File: src/rtl/rr_quantum_scheduler.sv
// Round-robin preemption timer: runs programmable time slices for NPROC process slots
// and raises a level interrupt on expiry until the kernel acknowledges it.
module rr_quantum_scheduler #(
   parameter int CNT_W           = 16,
   parameter int NPROC           = 8,
   parameter int PID_W           = 3,
   parameter int DEFAULT_QUANTUM = 20
) (
   input  logic             clk,
   input  logic             reset,
   input  logic             start,
   input  logic             stop,
   input  logic             quantum_we,
   input  logic [CNT_W-1:0] quantum_in,
   input  logic [NPROC-1:0] proc_en,
   input  logic             irq_ack,
   output logic             running,
   output logic             irq,
   output logic [PID_W-1:0] cur_pid,
   output logic [PID_W-1:0] next_pid,
   output logic             next_valid,
   output logic [CNT_W-1:0] count
);

   typedef enum logic [1:0] {
      IDLE    = 2'd0,
      RUN     = 2'd1,
      EXPIRED = 2'd2
   } state_t;

   localparam logic [CNT_W-1:0] RESET_Q =
      (DEFAULT_QUANTUM == 0) ? CNT_W'(1) : CNT_W'(DEFAULT_QUANTUM);

   state_t           r_state;
   state_t           w_nextState;
   logic [CNT_W-1:0] r_count;
   logic [CNT_W-1:0] r_quantum;
   logic [CNT_W-1:0] r_activeQ;
   logic [PID_W-1:0] r_curPid;
   logic [PID_W-1:0] w_nextPid;
   logic [PID_W-1:0] w_startPid;
   logic [PID_W-1:0] w_abovePid;
   logic [PID_W-1:0] w_belowPid;
   logic [PID_W-1:0] w_atOrAbovePid;
   logic             w_aboveFound;
   logic             w_belowFound;
   logic             w_atOrAboveFound;
   logic             w_nextValid;
   logic             w_lastTick;

   assign w_nextValid = |proc_en;
   assign w_lastTick  = (r_count == (r_activeQ - CNT_W'(1)));

   // Cyclic search split into "slots above the current one" and "the rest"; scanning
   // downwards leaves the lowest matching slot in each group.
   always_comb begin
      w_abovePid       = '0;
      w_belowPid       = '0;
      w_atOrAbovePid   = '0;
      w_aboveFound     = 1'b0;
      w_belowFound     = 1'b0;
      w_atOrAboveFound = 1'b0;
      for (int i = NPROC - 1; i >= 0; i--) begin
         if (proc_en[i]) begin
            if (i > int'(r_curPid)) begin
               w_abovePid   = PID_W'(i);
               w_aboveFound = 1'b1;
            end else begin
               w_belowPid   = PID_W'(i);
               w_belowFound = 1'b1;
            end
            if (i >= int'(r_curPid)) begin
               w_atOrAbovePid   = PID_W'(i);
               w_atOrAboveFound = 1'b1;
            end
         end
      end
      w_nextPid  = r_curPid;
      w_startPid = r_curPid;
      if (w_aboveFound) begin
         w_nextPid = w_abovePid;
      end else if (w_belowFound) begin
         w_nextPid = w_belowPid;
      end
      if (w_atOrAboveFound) begin
         w_startPid = w_atOrAbovePid;
      end else if (w_belowFound) begin
         w_startPid = w_belowPid;
      end
   end

   always_ff @(posedge clk or posedge reset) begin
      if (reset) begin
         r_state <= IDLE;
      end else begin
         r_state <= w_nextState;
      end
   end

   // Stop always wins over expiry and acknowledge.
   always_comb begin
      w_nextState = r_state;
      case (r_state)
         IDLE: begin
            if (start && w_nextValid) begin
               w_nextState = RUN;
            end
         end
         RUN: begin
            if (stop) begin
               w_nextState = IDLE;
            end else if (w_lastTick) begin
               w_nextState = EXPIRED;
            end
         end
         EXPIRED: begin
            if (stop) begin
               w_nextState = IDLE;
            end else if (irq_ack) begin
               w_nextState = w_nextValid ? RUN : IDLE;
            end
         end
         default: w_nextState = IDLE;
      endcase
   end

   // The slice length is frozen into r_activeQ at slice start, so quantum writes only
   // affect later slices.
   always_ff @(posedge clk or posedge reset) begin
      if (reset) begin
         r_count   <= '0;
         r_curPid  <= '0;
         r_quantum <= RESET_Q;
         r_activeQ <= RESET_Q;
      end else begin
         if (quantum_we) begin
            r_quantum <= (quantum_in == '0) ? CNT_W'(1) : quantum_in;
         end
         case (r_state)
            IDLE: begin
               r_count <= '0;
               if (start && w_nextValid) begin
                  r_activeQ <= r_quantum;
                  r_curPid  <= w_startPid;
               end
            end
            RUN: begin
               if (stop) begin
                  r_count <= '0;
               end else if (!w_lastTick) begin
                  r_count <= r_count + CNT_W'(1);
               end
            end
            EXPIRED: begin
               if (stop) begin
                  r_count <= '0;
               end else if (irq_ack) begin
                  r_count <= '0;
                  if (w_nextValid) begin
                     r_curPid  <= w_nextPid;
                     r_activeQ <= r_quantum;
                  end
               end
            end
            default: r_count <= '0;
         endcase
      end
   end

   assign running    = (r_state == RUN);
   assign irq        = (r_state == EXPIRED);
   assign cur_pid    = r_curPid;
   assign next_pid   = w_nextPid;
   assign next_valid = w_nextValid;
   assign count      = r_count;

endmodule

File: config.mk
export PLATFORM = ihp-sg13g2
export DESIGN_NAME = rr_quantum_scheduler
export DESIGN_NICKNAME = d
export VERILOG_FILES = /design/src/rtl/rr_quantum_scheduler.sv
export SDC_FILE = /design/constraint.sdc
export NUM_CORES = 1
export LEC_CHECK = 0
export ABC_CLOCK_PERIOD_IN_PS = 4600
export BUFFER_PORTS_ARGS = -buffer_cell sg13g2_buf_1
export CAP_MARGIN = 20
export CORE_MARGIN = 24
export CORE_UTILIZATION = 45
export CTS_CLUSTER_SIZE = 5
export DETAILED_ROUTE_END_ITERATION = 10
export PLACE_DENSITY = 0.68
export SYNTH_ARGS = -nofsm -noshare
export SYNTH_HDL_FRONTEND = slang
export SYNTH_SLANG_ARGS = --single-unit
File: constraint.sdc
create_clock -name clk -period 4.6 [get_ports clk]
set_input_delay 0.69 -clock clk [delete_from_list [all_inputs] [get_ports clk]]
set_output_delay 0.69 -clock clk [all_outputs]
set_load 0.05 [all_outputs]
# Word-level counts from Yosys, hierarchy flattened
# Index checks and enable logic that the tools add are counted.
totals:
  reg_bits: 53
  output_inout_bits: 25
op_classes:
  mux: 114
  n_lt_le_gt_ge: 14
  n_eq_ne: 10
  n_reduce_logical: 8
  add_sub_neg: 2
op_table:
  columns: ["cell", "count"]
  rows:
  - ["3-bit two-way mux", 51]
  - ["16-bit two-way mux", 9]
  - ["16-bit case mux with 2 select lines", 2]
  - ["1-bit two-way mux", 45]
  - ["16-bit by 1-bit adder with 16-bit output, second input constant", 1]
  - ["16-bit == test", 1]
  - ["16-bit logical NOT", 1]
  - ["16-bit by 1-bit subtractor with 16-bit output, second input constant", 1]
  - ["3-bit > comparator, first input constant", 4]
  - ["2-bit two-way mux", 5]
  - ["3-bit greater-or-equal comparator, first input constant", 3]
  - ["8-bit OR reduction", 1]
  - ["1-bit by 3-bit greater-or-equal comparator with 1-bit output, first input constant", 2]
  - ["2-bit by 3-bit greater-or-equal comparator with 1-bit output, first input constant", 2]
  - ["2-bit by 3-bit > comparator with 1-bit output, first input constant", 2]
  - ["2-bit inequality test, second input constant", 3]
  - ["3-bit inequality test, second input constant", 2]
  - ["2-bit case mux with 3 select lines", 1]
  - ["3-bit case mux with 2 select lines", 1]
  - ["5-bit AND reduction", 1]
  - ["1-bit by 3-bit > comparator with 1-bit output, first input constant", 1]
  - ["3-bit by 2-bit inequality test with 1-bit output, second input constant", 1]
  - ["3-bit AND reduction", 1]
  - ["2-bit by 1-bit == test with 1-bit output, second input constant", 1]
  - ["6 further kinds", 6]

# Logic depth before layout (Yosys ltp)
# Gate-level depths: netlist (run 1).
logic_depth:
  ltp_word: 22
  mapped_depth: 11
  mapped_depth_nobuf: 9

# Worst setup path before layout (run 1)
# OpenSTA, ideal clock, no wires.
synth_path:
  path_kind: "input-to-output"
  start: "in proc_en[5]"
  end: "out next_pid[1]"
  t_required_ps: 3910
  stages: 8
  path_slack_ps: 2212
  t_arrival_ps: 1698
  path_cell_list: "buf_1 a21o_1 a221oi_1 o21ai_1 o21ai_1 a21oi_1 o21ai_1 and2_1"
synth_via:
  elab_chain_len: 12
  word_cells_on_any_way: 40
  cone_classes: "40 x mux"
synth_rtl:
  columns: ["element", "line", "source"]
  rows:
  - ["from (decl)", "15", "input logic [NPROC-1:0] proc_en,"]
  - ["3-bit two-way mux or 1-bit two-way mux (tied branches)", "64", "if (proc_en[i]) begin"]
  - ["3-bit two-way mux or 1-bit two-way mux (tied branches)", "65", "if (i > int'(r_curPid)) begin"]
  - ["3-bit two-way mux or 1-bit two-way mux (tied branches)", "64", null]
  - ["3-bit two-way mux or 1-bit two-way mux (tied branches)", "65", null]
  - ["3-bit two-way mux or 1-bit two-way mux (tied branches)", "64", null]
  - ["3-bit two-way mux or 1-bit two-way mux (tied branches)", "65", null]
  - ["3-bit two-way mux or 1-bit two-way mux (tied branches)", "64", null]
  - ["3-bit two-way mux or 1-bit two-way mux (tied branches)", "65", null]
  - ["3-bit two-way mux or 1-bit two-way mux (tied branches) (2 in series)", "64", null]
  - ["3-bit two-way mux", "82", "end else if (w_belowFound) begin"]
  - ["3-bit two-way mux *", "80", "if (w_aboveFound) begin"]
  - ["to (decl)", "20", "output logic [PID_W-1:0] next_pid,"]
# Mark *: on every way between the ends. The rest lies on a longest branch, timed or not.

# Worst setup path in the final report (run 1)
layout_path:
  start: "in proc_en[7]"
  end: "out next_pid[1]"
layout_via:
  elab_chain_len: 16
  word_cells_on_any_way: 56
  cone_classes: "56 x mux"
layout_rtl:
  columns: ["element", "line"]
  rows:
  - ["3-bit two-way mux or 1-bit two-way mux (tied branches)", "64"]
  - ["3-bit two-way mux or 1-bit two-way mux (tied branches)", "65"]
  - ["3-bit two-way mux or 1-bit two-way mux (tied branches)", "64"]
  - ["3-bit two-way mux or 1-bit two-way mux (tied branches)", "65"]
  - ["3-bit two-way mux or 1-bit two-way mux (tied branches)", "64"]
  - ["3-bit two-way mux or 1-bit two-way mux (tied branches)", "65"]
  - ["3-bit two-way mux or 1-bit two-way mux (tied branches)", "64"]
  - ["3-bit two-way mux or 1-bit two-way mux (tied branches)", "65"]
  - ["3-bit two-way mux or 1-bit two-way mux (tied branches)", "64"]
  - ["3-bit two-way mux or 1-bit two-way mux (tied branches)", "65"]
  - ["3-bit two-way mux or 1-bit two-way mux (tied branches)", "64"]
  - ["3-bit two-way mux or 1-bit two-way mux (tied branches)", "65"]
  - ["3-bit two-way mux or 1-bit two-way mux (tied branches) (2 in series)", "64"]
  - ["3-bit two-way mux", "82"]
  - ["3-bit two-way mux *", "80"]
# Marked as above.

==> reports/metrics.csv, run 1 <==
metric,value,unit
"Worst Path Class, Setup",input pin to output pin,
total die area,28000,sq um
Routed WL,11950,microns
syn avg cell area,15.08,sq um
Place WS,2.048,ns
Synth Warn #,1,
DRT Pass-1 Iters,4,
post-synthesis net count,455,
"Top FF cell, synth",dfrbpq_1,
first-pass GRT wire length,19270,microns
R2R Path Start,r_activeQ[1],
Post-Synthesis Cells,425,
CTS Buf Count,9,
nets@finish,514,
clk_skew,0.01444,ns
Worst Setup Start Kind,input pin,
Post-CTS Hold Fix Bufs,0,
"Critical Path, Cell by Cell","buf_1, a21o_1, a221oi_1, o21ai_1, o21ai_1, a21oi_1, o21ai_1, and2_1, buf_1",
Metal3 wire length,6014,microns
pins over their fanout limit,0,
starting density of the core,0.4747,
final core utilization,0.5047,
Well-Tap Cells,0,
flop2flop setup slack,2.42,ns
crit path DAT,1.89,ns
Worst-path clk slew,0.05,ns
clk sinks,53,
CTS tree,built,
sequential area share after synthesis,0.4052,
Metal2 WL,5484,microns
critical path depth,9,
Synth cell types,36,
Crit path max-delay family,compound AO/OA/AOI/OAI gates,
Vias/cell,6.388,
slew of the pin with the lowest slew margin,0.4015,ns
largest net degree at the start of global routing,9,
crit-path max FO,8,
post-DP HPWL,9619,microns
vias in the first global route,3091,
Vias,3098,
"commonest non-fill, non-tap cell in the layout",buf_1,
MaxCap Viol Count,0,
CP max stage cell,buf_1,
register bit total from synthesis,53,
antenna violations before repair,0,
Metal4 wire length,447,microns
row cnt,30,
Setup Buffers After CTS,0,
H-tree levels,3,
number of remaining DRC errors,0,
Slew Limit Fails,0,
CP Launch Point,proc_en[7],
fin crit period,2.579,ns
post-cts resize count,0,
Final Setup Violations,0,
maximum VDD drop,1.958,mV
layout cell share with drive strength beyond 1,0.03711,
clk buf depth,2,
worst setup path end,next_pid[1],
outcome,"finished, final reports clean",
die span in y,167.3,microns
Root Buffer,buf_4,
most frequent cells in the layout,"buf_1 (81), dfrbpq_1 (53), o21ai_1 (47)",
Core Footprint,13500,sq um
leakage,443.8,nW
Placed Area,6666,sq um
Total GRT Usage,0.05848,
I/O Buffers,54,
r2r worst-path depth,10,
uppermost layer routed,Metal4,
wire per inst,24.63,microns
FMAX,387.7,MHz
Crit Reg-Reg Endpoint,count[15],
final count of hold timing violations,0,
GRT overflow,0,
Max transition margin,0.8399,
Required @ worst endpoint,3.91,ns
Worst-Skew Late Latency,0.24,ns
hold crit path type,flip-flop to flip-flop,
Crit. End Element,output pin,
ANT cells,0,
period utilization,0.5608,
synthesized area,6408,sq um
cell mode on critical path,o21ai_1,
die width,167.3,microns
PD cells,192.0,nW/um^2
RSZ-0062 raised after global routing,no,
Initial DRC Count,192,
Setup TNS,0,ns
fillcell total,794,
Post-DRT Antenna Nets,0,
CP Buf/Inv Count,2,
final worst slack,2.021,ns
cell area after layout,6813,sq um
max incr delay on CP,0.21,ns
placer congestion estimate,0.5151,
area delta synth->final,6.314,%
# IOs,55,
==> Yosys cell counts (16+ instances only) <==
cell | number | area share
dfrbpq_1 | 53 | 0.41
o21ai_1 | 47 | 0.067
nand2_1 | 39 | 0.044
mux2_1 | 35 | 0.099
nor2_1 | 29 | 0.033
buf_1 | 27 | 0.031
a21oi_1 | 26 | 0.037
inv_1 | 21 | 0.018
nand3_1 | 16 | 0.023
nor2b_1 | 16 | 0.023
==> state kept, by name (all words and copies together), names as in the netlist <==
register	cells
count	16
r_activeQ	16
cur_pid	3
r_quantum	16
r_state	2
==> cells by family (layout without fill, tap and decap cells) <==
logic type,after synthesis,in the layout,share of synthesized area
and+or+nand+nor,166,166,0.2330
AOI/OAI and AO/OA,102,102,0.1596
xor gates and xnor gates,13,13,0.02945
muxes,36,36,0.1022
DFF,53,53,0.4052
buffers and inverters,55,115,0.07050
==> worst register-to-register path, stage delays in order (launching register included) <==
cell	delay, ns
dfrbpq_1	0.22
nor2_2	0.15
nand4_1	0.39
or4_1	0.30
o21ai_1	0.07
a22oi_1	0.18
a21oi_2	0.11
buf_1	0.16
and3_1	0.23
and4_1	0.19
o21ai_1	0.07
==> per-layer routing <==
metal | track usage | vias to the layer above
Metal2 | 0.1301 | 1366
Metal3 | 0.1059 | 83
Metal1 | - | 1649
Metal5 | 0 | -
Metal4 | 0 | 0
==> per-stage QoR <==
step                hold WS [ns]  power [mW]  std cells
floorplan                 0.2623       1.066        425
global placement          0.2827       1.135        473
detailed placement        0.2839       1.142        473
CTS                       0.2928       1.313        485
global route              0.3126       1.383        485
finish                    0.2912       1.308        485
==> worst min-delay path by stage <==
stage / start / to / slack (ns) / cells past startpoint
2_1_floorplan: r_quantum[3] / r_activeQ[3] / 0.26 / 2
3_3_place_gp: r_quantum[3] / r_activeQ[3] / 0.28 / 2
3_5_place_dp: r_quantum[3] / r_activeQ[3] / 0.28 / 2
4_1_cts: r_quantum[3] / r_activeQ[3] / 0.29 / 2
5_1_grt: r_quantum[3] / r_activeQ[3] / 0.31 / 2
6_report: r_quantum[3] / r_activeQ[3] / 0.29 / 2
==> where the power goes <==
group | internal [mW] | total [mW] | switching (mW)
combinational | 0.150 | 0.388 | 0.238
clock | 0.0741 | 0.173 | 0.0981
sequential | 0.700 | 0.747 | 0.0478
==> cell type report <==
type,count,area (sq um),area share
timing repair buffer,81,587.9,0.08629
multi-input combinational,317,3360,0.4932
clock buffer,9,130.6,0.01917
sequential,53,2596,0.3811
clock inverter,3,16.33,0.002397
inverter,22,121.6,0.01784
Power figures use the tool's default switching activity.
==> inputs of run 2 (changes only) <==
ABC_CLOCK_PERIOD_IN_PS = 2300   (was 4600)
PLACE_DENSITY = 0.7   (was 0.68)
clock period = 2.3 ns   (was 4.6 ns; I/O delays follow)
==> run 2 against run 1 <==
Sequential share of layout area down 0.22 points. Global-route usage up 0.12 points. Final area up 0.59%. Routed wire length up 3.4%. Combinational power up 100%. Die area unchanged. Critical path depth up 1. Flip-flop and latch count unchanged. Clock skew up 0.0026 ns. Power up 100%. Via count up 2.0%. Utilization up 0.30 points. Largest cell class unchanged. Largest power group unchanged. Highest routed layer unchanged.
==> reports/metrics.csv, run 2 (same netlist as run 1, synthesis figures left out) <==
metric,value,unit
Initial DRC Count,216,
Post-DRT Antenna Nets,0,
Worst-Skew Late Latency,0.24,ns
crit path DAT,2.09,ns
Sequential Area,2596,sq um
Comb pwr share,0.297,
vias in the first global route,3122,
Setup TNS,0,ns
RSZ-0062 raised after global routing,no,
placer congestion estimate,0.5448,
hold crit path type,input pin to flip-flop,
post-cts resize count,0,
crit-path max FO,7,
P_int,1.849,mW
total die area,28000,sq um
GRT overflow,0,
flop2flop setup slack,0.32,ns
DRT Pass-1 Iters,4,
Vias/cell,6.460,
Core Footprint,13500,sq um
Crit. End Element,flip-flop,
Final Setup Violations,0,
post-DP HPWL,9887,microns
MaxCap Viol Count,0,
layout cell share with drive strength beyond 1,0.04294,
H-tree levels,3,
clk_skew,0.01706,ns
slew of the pin with the lowest slew margin,0.3551,ns
Setup Buffers After CTS,0,
# IOs,55,
maximum VDD drop,7.323,mV
WHS Path Cells,2,
final cell count without fillers,489,
Max transition margin,0.8584,
largest net degree at the start of global routing,9,
Required @ worst endpoint,2.41,ns
die width,167.3,microns
area occupied by multi-input gates,3360,sq um
die span in y,167.3,microns
clk buf depth,2,
FMAX,505.1,MHz
wire per inst,25.25,microns
Crit Reg-Reg Endpoint,count[11],
area delta synth->final,6.937,%
fin crit period,1.980,ns
I/O Buffers,54,
Worst-path clk slew,0.05,ns
Sw Pwr,0.7833,mW
CTS tree,built,
fillcell total,792,
row cnt,30,
Worst Setup Start Kind,flip-flop,
starting density of the core,0.4747,
clk sinks,53,
CTS Buf Count,9,
Slew Limit Fails,0,
Well-Tap Cells,0,
Vias,3159,
placed cells,477,
antenna violations before repair,0,
Pwr Total,2.633,mW
number of remaining DRC errors,0,
period utilization,0.8607,
first-pass GRT wire length,19760,microns
nets@finish,518,
outcome,"finished, final reports clean",
final count of hold timing violations,0,
R2R Path Start,r_activeQ[4],
clock network fraction of total power,0.132,
ANT cells,0,
"commonest non-fill, non-tap cell in the layout",buf_1,
pins over their fanout limit,0,
Sw Ratio,0.2976,
sequential share of power,0.571,
Total GRT Usage,0.05966,
r2r worst-path depth,10,
most frequent cells in the layout,"buf_1 (82), dfrbpq_1 (53), o21ai_1 (47)",
leakage,441.5,nW
Routed WL,12350,microns
Root Buffer,buf_4,
"Worst Path Class, Setup",flip-flop to flip-flop,
Worst Min Path Start,quantum_in[4],
PD cells,384.1,nW/um^2
Post-CTS Hold Fix Bufs,0,
Hold Path Sink,r_quantum[4],
==> run 2: cell types whose count changed in the layout (fill, tap and decap cells not counted), sizes merged <==
cell  delta
buf      +4
==> run 2: routing by layer <==
metal | vias up | wire length (microns) | part of all wire | GRT usage
Metal1 | 1653 | - | - | -
Metal2 | 1428 | 6038 | 0.49 | 0.1396
Metal3 | 78 | 5944 | 0.48 | 0.1027
Metal4 | 0 | 365 | 0.030 | 0
Metal5 | - | 0 | 0 | 0
==> run 2: layout make-up <==
class | count | share of cell area
multi-input cells | 317 | 0.4903
flip-flops and latches | 53 | 0.3789
repair buffers | 85 | 0.09161
clock buffers | 9 | 0.01906
inverters | 22 | 0.01774
clock inverters | 3 | 0.002383
==> run 2: per-stage QoR <==
| step | util | hold slack (ns) | setup WS (ns) | area [sq um] |
|---|---|---|---|---|
| floorplan | - | 0.2623 | 0.5180 | 6408 |
| global placement | 0.4968 | 0.2790 | 0.4432 | 6706 |
| detailed placement | 0.4968 | 0.2813 | 0.3399 | 6706 |
| CTS | 0.5077 | 0.2604 | 0.3211 | 6853 |
| global route | 0.5077 | 0.2487 | 0.1409 | 6853 |
| finish | 0.5077 | 0.2688 | 0.3203 | 6853 |
==> run 2: worst max-delay path, stage by stage (launching register included) <==
cell,delay (ns)
dfrbpq_1,0.21
nor2b_1,0.16
nand4_1,0.35
or4_1,0.28
a21o_1,0.13
a22oi_1,0.19
a21oi_2,0.13
buf_1,0.13
nand3_1,0.07
mux2_1,0.16
o21ai_1,0.04
==> run 2: power by group through the flow <==
stage | logic [mW] | registers, mW | clock network (mW)
6_report | 0.782 | 1.50 | 0.347
3_5_place_dp | 0.773 | 1.52 | 0
2_1_floorplan | 0.622 | 1.51 | 0
4_1_cts | 0.778 | 1.50 | 0.358
3_3_place_gp | 0.756 | 1.52 | 0
5_1_grt | 0.856 | 1.52 | 0.395
==> run 2: worst max-delay path by stage <==
stage / from / end / slack, ns / cells after the start
after floorplan: r_activeQ[7] / count[15] / 0.52 / 11
after global placement: r_activeQ[4] / count[11] / 0.44 / 10
after detailed placement: r_activeQ[4] / count[11] / 0.34 / 10
after CTS: cur_pid[1] / next_pid[0] / 0.32 / 8
after global routing: r_activeQ[4] / count[11] / 0.14 / 10
final: r_activeQ[4] / count[11] / 0.32 / 10
==> inputs of run 3 (changes only) <==
PLACE_DENSITY = default   (was 0.7)
PLACE_DENSITY_LB_ADDON = 0.3   (was default)
==> run 3 against run 2 <==
Highest routed layer unchanged. Critical endpoint is now next_pid[0]. Global-route usage is 0.21 points lower. Flip-flop and latch count stayed put. Power is 0.77% lower. Final area hardly changed. Largest cell class unchanged.
==> reports/metrics.csv, run 3 (same netlist as run 1, synthesis figures left out) <==
metric,value,unit
Setup TNS,0,ns
crit path DAT,1.66,ns
r2r worst-path depth,10,
DRT Pass-1 Iters,4,
placed cells,478,
RSZ-0062 raised after global routing,no,
Core Footprint,13500,sq um
CP max stage cell,dfrbpq_1,
Slew Limit Fails,0,
max incr delay on CP,0.26,ns
Post-CTS Hold Fix Bufs,0,
PD cells,381.4,nW/um^2
CP Launch Point,cur_pid[0],
area delta synth->final,6.880,%
Final Setup Violations,0,
placer congestion estimate,0.5244,
# IOs,55,
H-tree levels,3,
number of remaining DRC errors,0,
starting density of the core,0.4747,
clk sinks,53,
fin crit period,2.004,ns
"Critical Path, Cell by Cell","buf_1, buf_1, a21o_1, o21ai_1, a21oi_1, nor2_1, a21oi_1, a21o_1, buf_1",
Crit. End Element,output pin,
area occupied by multi-input gates,3360,sq um
clk_skew,0.01144,ns
hold crit path type,input pin to flip-flop,
largest net degree at the start of global routing,9,
Crit path max-delay family,compound AO/OA/AOI/OAI gates,
nets@finish,519,
Vias/cell,6.329,
CTS Buf Count,9,
Post-DRT Antenna Nets,0,
Total GRT Usage,0.05754,
wire per inst,24.03,microns
critical path depth,9,
Worst-path clk slew,0.05,ns
post-cts resize count,0,
most frequent cells in the layout,"buf_1 (86), dfrbpq_1 (53), o21ai_1 (47)",
MaxCap Viol Count,0,
Vias,3101,
WHS Path Cells,2,
outcome,"finished, final reports clean",
CTS tree,built,
antenna violations before repair,0,
GRT overflow,0,
Metal4 wire length,269,microns
leakage,442.0,nW
final cell count without fillers,490,
Worst Min Path Start,quantum_in[4],
Initial DRC Count,184,
CP Buf/Inv Count,3,
slew of the pin with the lowest slew margin,0.4662,ns
I/O Buffers,54,
Well-Tap Cells,0,
Required @ worst endpoint,1.96,ns
die width,167.3,microns
Routed WL,11780,microns
final count of hold timing violations,0,
Final Hold Slack,0.2694,ns
total die area,28000,sq um
Setup Buffers After CTS,0,
"Worst Path Class, Setup",flip-flop to output pin,
Worst-Skew Late Latency,0.24,ns
clk buf depth,2,
die span in y,167.3,microns
pins over their fanout limit,0,
first-pass GRT wire length,18950,microns
row cnt,30,
Max transition margin,0.8141,
layout cell share with drive strength beyond 1,0.03673,
Pwr Total,2.612,mW
crit-path max FO,7,
R2R Path Start,r_activeQ[0],
Root Buffer,buf_4,
"commonest non-fill, non-tap cell in the layout",buf_1,
fillcell total,795,
Metal3 wire length,5869,microns
Metal2 WL,5637,microns
Worst Setup Start Kind,flip-flop,
vias in the first global route,3122,
period utilization,0.8715,
FMAX,498.9,MHz
ANT cells,0,
maximum VDD drop,3.874,mV
cell mode on critical path,buf_1,
post-DP HPWL,9705,microns
Sequential Area,2596,sq um
run 3: cell types whose count changed in the layout (fill, tap and decap cells not counted):
cell	previous run	this run
buf_1	82	86
buf_2	2	0
buf_4	10	9
run 3: worst reg2reg max path: stages, from the launching register on:
cell	delay [ns]
dfrbpq_1	0.22
nor2_2	0.14
nand4_1	0.36
or4_1	0.29
a21o_1	0.13
a22oi_1	0.17
a21oi_2	0.12
buf_1	0.14
nand2_1	0.06
mux2_1	0.16
a21o_1	0.10
run 3: final cells by class:
| cell class | instances | share of cell area |
|---|---|---|
| clock buffer | 9 | 0.01907 |
| clock inverter | 3 | 0.002384 |
| timing repair buffer | 86 | 0.09113 |
| multi-input combinational | 317 | 0.4906 |
| inverter | 22 | 0.01775 |
| sequential | 53 | 0.3791 |
run 3: path summary, 6_finish.rpt:
path	slack, ns	to
setup / recovery	0.30	next_pid[0]
hold / removal	0.27	r_quantum[4]
setup reg to reg	0.30	count[12]
hold reg to reg	0.29	r_activeQ[3]
max in group asynchronous	1.39	count[12]
min in group asynchronous	0.40	r_quantum[14]
run 3: per-layer routing:
metal | track usage | up-vias | part of all wire
Metal5 | 0 | - | 0
Metal4 | 0 | 0 | 0.023
Metal2 | 0.1280 | 1376 | 0.48
Metal1 | - | 1659 | -
Metal3 | 0.1042 | 66 | 0.50
run 3: metrics by stage:
step | cell area [sq um] | utilization | setup WS (ns)
detailed placement | 6702 | 0.4965 | 0.3346
CTS | 6849 | 0.5074 | 0.3044
finish | 6849 | 0.5074 | 0.2955
global placement | 6702 | 0.4965 | 0.4031
global route | 6849 | 0.5074 | 0.1413
floorplan | 6408 | - | 0.5180
run 3: report_power, final:
group	switching, mW	internal (mW)
registers	0.0915	1.40
clock network	0.190	0.148
logic	0.478	0.305
